### src/rtl/aci_tape_player.sv
// Apple-1 ACI cassette waveform synthesizer: plays header tone, sync cycle and
// MSB-first data cycles on tape_level from a loader-supplied byte stream.
module aci_tape_player #(
   parameter int HEADER_HALF   = 650,
   parameter int HEADER_CYCLES = 2000,
   parameter int SYNC_HALF     = 200,
   parameter int ZERO_HALF     = 250,
   parameter int ONE_HALF      = 500,
   parameter int CW            = 16
) (
   input  logic       clk,
   input  logic       reset,
   input  logic       cpu_clken,
   input  logic       start,
   input  logic       abort,
   input  logic [7:0] byte_data,
   input  logic       byte_valid,
   input  logic       byte_last,
   output logic       byte_ready,
   output logic       tape_level,
   output logic       busy,
   output logic       done,
   output logic       underrun
);

   typedef enum logic [2:0] {
      IDLE,
      HEADER,
      SYNC,
      LOAD,
      DATA,
      FINISH
   } state_t;

   localparam logic [CW-1:0] HDR_LD   = CW'(HEADER_HALF - 1);
   localparam logic [CW-1:0] SYNC_LD  = CW'(SYNC_HALF - 1);
   localparam logic [CW-1:0] ZERO_LD  = CW'(ZERO_HALF - 1);
   localparam logic [CW-1:0] ONE_LD   = CW'(ONE_HALF - 1);
   localparam logic [CW:0]   HDR_LAST = (CW+1)'(2 * HEADER_CYCLES - 1);

   state_t        state;
   logic [CW-1:0] half_cnt;
   logic [CW:0]   half_idx;
   logic [7:0]    shreg;
   logic          last_q;
   logic [2:0]    bit_idx;

   function automatic logic [CW-1:0] bit_reload(input logic b);
      return b ? ONE_LD : ZERO_LD;
   endfunction

   always_ff @(posedge clk) begin
      if (reset) begin
         state      <= IDLE;
         tape_level <= 1'b0;
         busy       <= 1'b0;
         done       <= 1'b0;
         byte_ready <= 1'b0;
         underrun   <= 1'b0;
         half_cnt   <= '0;
         half_idx   <= '0;
         shreg      <= '0;
         last_q     <= 1'b0;
         bit_idx    <= '0;
      end else begin
         done       <= 1'b0;
         byte_ready <= 1'b0;
         if (abort) begin
            state      <= IDLE;
            tape_level <= 1'b0;
            busy       <= 1'b0;
            half_cnt   <= '0;
            half_idx   <= '0;
            bit_idx    <= '0;
         end else begin
            case (state)
               IDLE: begin
                  tape_level <= 1'b0;
                  if (start) begin
                     state    <= HEADER;
                     busy     <= 1'b1;
                     underrun <= 1'b0;
                     half_cnt <= HDR_LD;
                     half_idx <= '0;
                  end
               end

               HEADER: if (cpu_clken) begin
                  if (half_cnt != '0) begin
                     half_cnt <= half_cnt - 1'b1;
                  end else begin
                     tape_level <= ~tape_level;
                     if (half_idx == HDR_LAST) begin
                        state    <= SYNC;
                        half_idx <= '0;
                        half_cnt <= SYNC_LD;
                     end else begin
                        half_idx <= half_idx + 1'b1;
                        half_cnt <= HDR_LD;
                     end
                  end
               end

               SYNC: if (cpu_clken) begin
                  if (half_cnt != '0) begin
                     half_cnt <= half_cnt - 1'b1;
                  end else begin
                     tape_level <= ~tape_level;
                     if (half_idx[0]) begin
                        state    <= LOAD;
                        half_idx <= '0;
                        half_cnt <= '0;
                     end else begin
                        half_idx <= half_idx + 1'b1;
                        half_cnt <= SYNC_LD;
                     end
                  end
               end

               // Single-clock byte fetch; cpu_clken is deliberately ignored here.
               LOAD: begin
                  if (byte_valid) begin
                     shreg      <= byte_data;
                     last_q     <= byte_last;
                     byte_ready <= 1'b1;
                     bit_idx    <= 3'd7;
                     half_idx   <= '0;
                     half_cnt   <= bit_reload(byte_data[7]);
                     state      <= DATA;
                  end else begin
                     underrun   <= 1'b1;
                     tape_level <= 1'b0;
                     busy       <= 1'b0;
                     state      <= IDLE;
                  end
               end

               // shreg[7] is always the bit on air; lengths never come from live byte_data.
               DATA: if (cpu_clken) begin
                  if (half_cnt != '0) begin
                     half_cnt <= half_cnt - 1'b1;
                  end else begin
                     tape_level <= ~tape_level;
                     if (!half_idx[0]) begin
                        half_idx <= (CW+1)'(1);
                        half_cnt <= bit_reload(shreg[7]);
                     end else begin
                        half_idx <= '0;
                        if (bit_idx == 3'd0) begin
                           half_cnt <= '0;
                           state    <= last_q ? FINISH : LOAD;
                        end else begin
                           bit_idx  <= bit_idx - 1'b1;
                           shreg    <= {shreg[6:0], 1'b0};
                           half_cnt <= bit_reload(shreg[6]);
                        end
                     end
                  end
               end

               FINISH: begin
                  done       <= 1'b1;
                  tape_level <= 1'b0;
                  busy       <= 1'b0;
                  state      <= IDLE;
               end

               default: state <= IDLE;
            endcase
         end
      end
   end

endmodule

### config.mk
export PLATFORM = ihp-sg13g2
export DESIGN_NAME = aci_tape_player
export DESIGN_NICKNAME = d
export VERILOG_FILES = /design/src/rtl/aci_tape_player.sv
export SDC_FILE = /design/constraint.sdc
export NUM_CORES = 1
export LEC_CHECK = 0
export BUFFER_PORTS_ARGS = -buffer_cell sg13g2_buf_4
export CORE_AREA = 22 22 123 136
export CTS_CLUSTER_SIZE = 8
export DETAILED_ROUTE_END_ITERATION = 7
export DIE_AREA = 0 0 145 158
export GPL_ROUTABILITY_DRIVEN = 0
export GPL_TIMING_DRIVEN = 0
export PLACE_DENSITY = 0.83
export SYNTH_ARGS = -nofsm -noshare
export SYNTH_HDL_FRONTEND = slang
export SYNTH_SLANG_ARGS = --single-unit
export TNS_END_PERCENT = 1
### constraint.sdc
create_clock -name clk -period 1.6 [get_ports clk]
set_clock_uncertainty 0.15 [all_clocks]
set_input_delay 0.32 -clock clk [delete_from_list [all_inputs] [get_ports clk]]
set_output_delay 0.32 -clock clk [all_outputs]
set_load 0.05 [all_outputs]
# Word level (Yosys, flattened, before mapping)
# Index checks and enable logic that the tools add are counted.
# op_classes
addsub	3
n_reduce_logical	21
n_mux	65
n_bitwise	3
n_eq_ne	22
# op_table
operator	n
2-to-1 mux 17 bit	10
2-to-1 mux 16 bit	8
case mux 17 bit (5 select lines)	1
case mux 16 bit (5 select lines)	1
2-to-1 mux 3 bit	18
2-to-1 mux 8 bit	6
2-to-1 mux 9 bit	5
!= test 2 bit (second input constant)	15
adder 17 x 1 -> 17 bit (second input constant)	1
equality test 17 x 12 -> 1 bit (second input constant)	1
case mux 8 bit (2 select lines)	1
nonzero test 16 bit	1
subtractor 16 x 1 -> 16 bit (second input constant)	1
case mux 3 bit (5 select lines)	1
AND reduction 6 bit	2
AND reduction 11 bit	1
2-to-1 mux 10 bit	1
2-to-1 mux 1 bit	9
AND reduction 9 bit	1
AND reduction 4 bit	2
AND reduction 7 bit	1
equality test 3 x 2 -> 1 bit (second input constant)	2
equality test 3 bit (second input constant)	2
logical NOT 3 bit	2
13 further kinds	21
# word_totals
ff_bits	53
inputBits	15
wordCells	125

# Logic depth before layout (Yosys ltp)
# Gate-level depths: netlist (run 1).
# depth
word_depth	6
mapped_depth	9
depth_no_buf	6

# Worst setup path before layout (run 1)
# Ideal clock, no wire load.
# synth_path
path_kind	input to register
from	input port cpu_clken
to	register half_idx[11]
path_slack_ns	0.016
setup_ns	0.138
t_arrival_ns	1.297
cell_stages	9
cell_sequence	buf_1 -> mux2_1 -> nand3_1 -> and3_1 -> buf_2 -> nor2_1 -> buf_2 -> nand3_1 -> a221oi_1
# synth_via
elab_chain_cells	2
word_cells_on_any_way	4
cone_classes	eq/ne: 3; reduce/logical: 1
# synth_lines
item	line	text
start: declaration	13	input logic cpu_clken,
!= test 2 bit (no source line)	-	
AND reduction 9 bit (no source line) (*)	-	
end signal: assignment	98	half_idx <= half_idx + 1'b1;
end signal: assignment	114	half_idx <= half_idx + 1'b1;
end signal: assignment	145	half_idx <= (CW+1)'(1);
end: declaration	43	logic [CW:0] half_idx;
# Every way passes the cells marked *; elsewhere a longest branch is shown, timed or not.
# A chain may end at the register's enable or synchronous reset.

# Worst setup path in the final report (run 1)
# Same ends and word-level chain as after synthesis.

==> results_dict.tcl, run 1 <==
set metrics [dict create \
    coreArea_sq_um 11000 \
    routed_wirelength_um 13100 \
    setup_slack_ns -0.0126 \
    synthSimpleGateAreaFrac_pct 27.5 \
    cts_tree "done" \
    worstPathRequired_ns 1.55 \
    dieArea_sq_um 22900 \
    ys_types 33 \
    stdcell_area_sq_um 7490 \
    ys_warn_count 1 \
    yosysTopAreaCell "dfrbpq_1" \
    dp_cells 496 \
    holdBufCountCts 0 \
    synth_top_area_share_pct 43.7 \
    critPathSlowestCell "buf_1" \
    final_util_pct 67.8 \
    antenna_cells 0 \
    muxShareOfSynthArea_pct 1.83 \
    syn_area_per_cell_sq_um 14.7 \
    taps 0 \
    setup_viol 1 \
    hold_viol 0 \
    initial_utilization_pct 53.8 \
    tightest_slew_ns 0.392 \
    drive_gt1_share_pct 17.3 \
    place_hpwl_um 9340 \
    min_period_ns 1.61 \
    first_pass_iters 4 \
    crit_path_end_kind "register" \
    slowest_delay_ns 0.18 \
    route.detailed.drc 0 \
    p_leak_nw 267 \
    clkLatencyLatePin_ns 0.24 \
    cts_buffers 9 \
    synth_compound_area_share_pct 18.7 \
    synth_comb_area_leader "simple AND/OR/NAND/NOR gates" \
    ys_seq_elements 53 \
    groute.usage.overall_pct 7.72 \
    status "finished with violations" \
    slew_headroom_pct 84.4 \
    start_kind "input pin" \
    antenna_left 0 \
    netlist_area_sq_um 5940 \
    cts_buffer_depth 2 \
    numPortBuffers 18 \
    pwr_density_cell_nw_per_um2 372 \
    drtIter0Drc 275 \
    die_width_um 145 \
    drv_fanout 0 \
    grt_max_degree 9 \
    nets 556 \
    vias 3516 \
    antenna_found_initial 0 \
    syn2layout_area_growth_pct 26.0 \
    first_global_vias 3227 \
    rsz0062_at_grt "true" \
    synthXorXnorAreaFrac_pct 3.18 \
    period_share_pct 101 \
    drv_slew 0 \
    violations "negative setup slack" \
    cts_htree_levels 3 \
    place_area_sq_um 6740 \
    stdcell_count 542 \
    irDropWorstVdd_mv 4.89 \
    path_class "in -> reg" \
    ys.flop_type "dfrbpq_1" \
    crit_chain "buf_1, buf_1, mux2_1, nand3_1, and3_2, nor2_2, buf_2, buf_8, nand3_1, a221oi_1" \
    post_drt_wl_per_cell_um 24.1 \
    fmax_mhz 620 \
    worstPathArrival_ns 1.56 \
    grt_overflow 0 \
    path_clk_slew_ns 0.05 \
    dp_slack_ns -0.497 \
    maxCapViolCount 0 \
    worstPathMaxFanout 8 \
    root_buffer "buf_4" \
    syn-instance-count 404 \
    hold_path.class "in -> reg" \
    ios 20 \
    die_h_um 158 \
    grt_pass1_wl_um 20100 \
    synth.area.top_cells "dfrbpq_1, o21ai_1, a21oi_1, nand3_1, nand2_1" \
    cts_num_sinks 53 \
    routed_via_density 6.49 \
    seq_area_frac_synth_pct 43.7 \
    rows 29 \
]
critical path, delay by kind of cell:
family,cells,cell delay (ns)
and+or+nand+nor,4,0.47
AOI/OAI and AO/OA,1,0.14
muxes,1,0.16
buffers and inverters,4,0.47
registers in the layout, indices dropped and copies added, names as in the netlist:
name,flops
half_idx,17
half_cnt,16
shreg,8
bit_idx,3
state,3
busy,1
byte_ready,1
done,1
last_q,1
tape_level,1
underrun,1
placed cells by master, fill, tap and decap left out, drive strengths merged, types with 11 or more instances in the layout:
cell type and n:
inv 27, dfrbpq 53, nand3 25, nand4 11, and2 14, nor2 30
a21oi 35, buf 105, nand2 33, a221oi 15, nor4 11, tiehi 53
nor3 24, o21ai 42
final cells by class:
| cell class | count | area, sq um |
|---|---|---|
| fillers | 532 | 3560 |
| multi-input cells | 304 | 3130 |
| flip-flops and latches | 53 | 2610 |
| repair buffers | 76 | 905 |
| tie cells | 53 | 385 |
| plain buffers | 20 | 176 |
| inverters | 24 | 136 |
| clock buffers | 9 | 131 |
| clock inverters | 3 | 16.3 |
power by group:
part	switching (mW)	internal (mW)	total [mW]
clock	0.281	0.213	0.494
sequential	0.0180	1.82	1.84
combinational	0.261	0.198	0.459
total	0.560	2.23	2.79
final timing paths:
path | from | to | slack, ns | depth (start not counted)
worst max-delay path | cpu_clken | half_idx[11]$_SDFFE_PP0P_ | -0.01 | 10
worst min-delay path | byte_last | last_q$_SDFFE_PP0P_ | 0.10 | 3
worst max register to register | half_cnt[2]$_SDFFE_PP0P_ | half_idx[11]$_SDFFE_PP0P_ | 0 | 9
worst min register to register | half_cnt[15]$_SDFFE_PP0P_ | half_cnt[15]$_SDFFE_PP0P_ | 0.14 | 2
metal layers:
| layer | up-vias | wire length [um] | GRT usage (%) |
|---|---|---|---|
| Metal5 | - | 0 | 0 |
| Metal4 | 0 | 1140 | 0.839 |
| Metal3 | 188 | 5050 | 9.95 |
| Metal2 | 1614 | 6890 | 22.0 |
| Metal1 | 1714 | - | - |
through the flow:
stage | power (mW) | setup TNS [ns] | hold WS [ns]
global placement | 2.18 | -4.68 | 0.115
CTS | 2.74 | -0.0221 | 0.0916
detailed placement | 2.21 | -13.50 | 0.121
floorplan | 2.10 | 0 | 0.0993
global route | 2.89 | -1.09 | 0.0827
finish | 2.79 | -0.0126 | 0.103
cells in the mapped netlist, types with 11 or more instances:
master and count:
a221oi_1 15, o21ai_1 42, inv_1 24, nand2_1 31
nor2_1 29, a21oi_1 34, nand4_1 11, buf_1 18
and2_1 14, nor3_1 22, dfrbpq_1 53, nand3_1 25
what timing repair did:
item                                    in CTS  in global routing
endpoints found under the setup margin      46                 43
resized for setup                           43                 35
setup buffers                               20                 16
hold endpoints to repair                     0                  0
pin swaps                                   16                 30
cell families after synthesis:
kind of cell,after synthesis
AOI/OAI and AO/OA,108
xor gates and xnor gates,13
other,1
DFF,53
muxes,6
buffers and inverters,46
and+or+nand+nor,177
Note: power is estimated with default switching activity, not from simulation.
==> run 2, diff against run 1 <==
Settings changed: BUFFER_PORTS_ARGS -buffer_cell sg13g2_buf_4 to -buffer_cell sg13g2_buf_2, SETUP_SLACK_MARGIN from default to 0.02.
==> run 2 against run 1 <==
  * The flow now finishes without violations
  * Via count fell by 0.23%
  * Sequential share of layout area rose by 0.38 points
  * First-iteration DRC count rose by 25%
  * Wire length fell by 0.48%
  * Global-route usage rose by 0.11 points
  * Setup slack improved by 0.028 ns
  * Maximum frequency rose by 1.7%
  * Die area did not move
  * Sequential power barely moved
  * Clock-buffer cell count did not move
  * Hold slack improved by 0.0041 ns
  * Final cell count fell by 0.37%
  * Largest power group unchanged
==> results_dict.tcl, run 2 (synthesis gave the netlist of run 1 again) <==
set metrics [dict create \
    status "completed" \
    grt_overflow 0 \
    clkLatencyLatePin_ns 0.24 \
    first_pass_iters 4 \
    place_area_sq_um 6650 \
    antenna_cells 0 \
    rows 29 \
    p_leak_nw 267 \
    start_kind "register" \
    regMostFlops "half_idx" \
    vias 3508 \
    hold_path_depth 3 \
    critPathSlowestCell "dfrbpq_1" \
    syn2layout_area_growth_pct 25.2 \
    metal3_length_um 5050 \
    first_global_vias 3292 \
    hold_viol 0 \
    root_buffer "buf_4" \
    taps 0 \
    cts_buffers 9 \
    slew_headroom_pct 84.6 \
    top_regs "half_idx (17), half_cnt (16), shreg (8)" \
    place_hpwl_um 9370 \
    die_h_um 158 \
    antenna_found_initial 0 \
    tightest_slew_ns 0.385 \
    irDropWorstVdd_mv 4.08 \
    fmax_mhz 631 \
    pwr_density_cell_nw_per_um2 376 \
    crit_buf_inv 5 \
    ios 20 \
    routed_via_density 6.50 \
    grt_pass1_wl_um 20600 \
    post_drt_wl_per_cell_um 24.1 \
    maxCapViolCount 0 \
    period_share_pct 99.1 \
    final_common_cell "tiehi" \
    cp_common_cell "buf_1" \
    dieArea_sq_um 22900 \
    hold_path.class "in -> reg" \
    stdcell_area_sq_um 7440 \
    cts_htree_levels 3 \
    numPortBuffers 18 \
    path_delay_family "buffers and inverters" \
    groute.usage.overall_pct 7.83 \
    crit_chain "buf_2, buf_8, nor2_2, buf_1, nand2_2, buf_1, buf_1, o21ai_1, a221oi_1, nor2b_2, nor3_2" \
    die_width_um 145 \
    drv_fanout 0 \
    antenna_left 0 \
    holdBufCountCts 0 \
    final_util_pct 67.3 \
    drive_gt1_share_pct 20.0 \
    setup_tns_ns 0 \
    nets 554 \
    largest_reg_flops 17 \
    worstPathRequired_ns 1.55 \
    path_class "reg -> reg" \
    rsz0062_at_grt "true" \
    rr_worst_depth 11 \
    drtIter0Drc 345 \
    grt_max_degree 9 \
    routed.top_layer "Metal5" \
    dp_slack_ns -0.434 \
    wl_metal2_um 6610 \
    setup_viol 0 \
    setup_slack_ns 0.0150 \
    path_clk_slew_ns 0.05 \
    routed_wirelength_um 13000 \
    drv_slew 0 \
    metal4WireLength_um 1320 \
    route.detailed.drc 0 \
    crit_path_end_kind "register" \
    most-common-layout-cells "tiehi, o21ai_1, buf_1, dfrbpq_1, buf_2" \
    worstSetupPathDepth 11 \
    min_period_ns 1.58 \
    cts_buffer_depth 2 \
    initial_utilization_pct 53.8 \
    cts_tree "done" \
    cts_num_sinks 53 \
    slowest_delay_ns 0.19 \
    worstPathMaxFanout 8 \
    worstPathArrival_ns 1.54 \
    coreArea_sq_um 11000 \
]
[run 2: where the power goes]
group          total, mW  switching, mW  internal (mW)
registers           1.84         0.0172           1.82
logic              0.455          0.261          0.195
clock network      0.504          0.290          0.213
[run 2: final timing paths]
path | from | to | slack [ns]
max | state[0]$_SDFFE_PP0P_ | half_cnt[7]$_SDFFE_PP0P_ | 0.02
min | byte_last | last_q$_SDFFE_PP0P_ | 0.11
max reg2reg | state[0]$_SDFFE_PP0P_ | half_cnt[7]$_SDFFE_PP0P_ | 0.02
min reg2reg | half_cnt[15]$_SDFFE_PP0P_ | half_cnt[15]$_SDFFE_PP0P_ | 0.14
[run 2: tightest hold or removal path, cell delays in order]
cell	delay, ns
buf_2	0.06
nand2_1	0.03
a21oi_1	0.05
[run 2: metal layers]
metal	up-vias	global-route usage, %
Metal4	8	0.609
Metal5	-	0
Metal1	1715	-
Metal3	209	10.6
Metal2	1576	21.9
[run 2: repair_timing]
item | in CTS | in global routing
pin swaps | 22 | 28
setup buffers | 19 | 14
setup endpoints to repair | 47 | 43
gates resized for setup | 53 | 38
[run 2: through the flow]
| step | power, mW | cells | hold WS [ns] |
|---|---|---|---|
| 5_1_grt | 2.89 | 540 | 0.0946 |
| 3_3_place_gp | 2.18 | 474 | 0.113 |
| 4_1_cts | 2.74 | 527 | 0.0963 |
| 3_5_place_dp | 2.20 | 496 | 0.121 |
| 2_1_floorplan | 2.10 | 456 | 0.0993 |
| 6_report | 2.80 | 540 | 0.107 |
[run 2: final cells by class]
class	instances	area [sq um]
Clock inverter	3	16.3
Fill cell	545	3610
Multi-Input combinational cell	304	3170
Clock buffer	9	131
Inverter	24	136
Buffer	21	205
Timing Repair Buffer	73	775
Sequential cell	53	2620
Tie cell	53	385
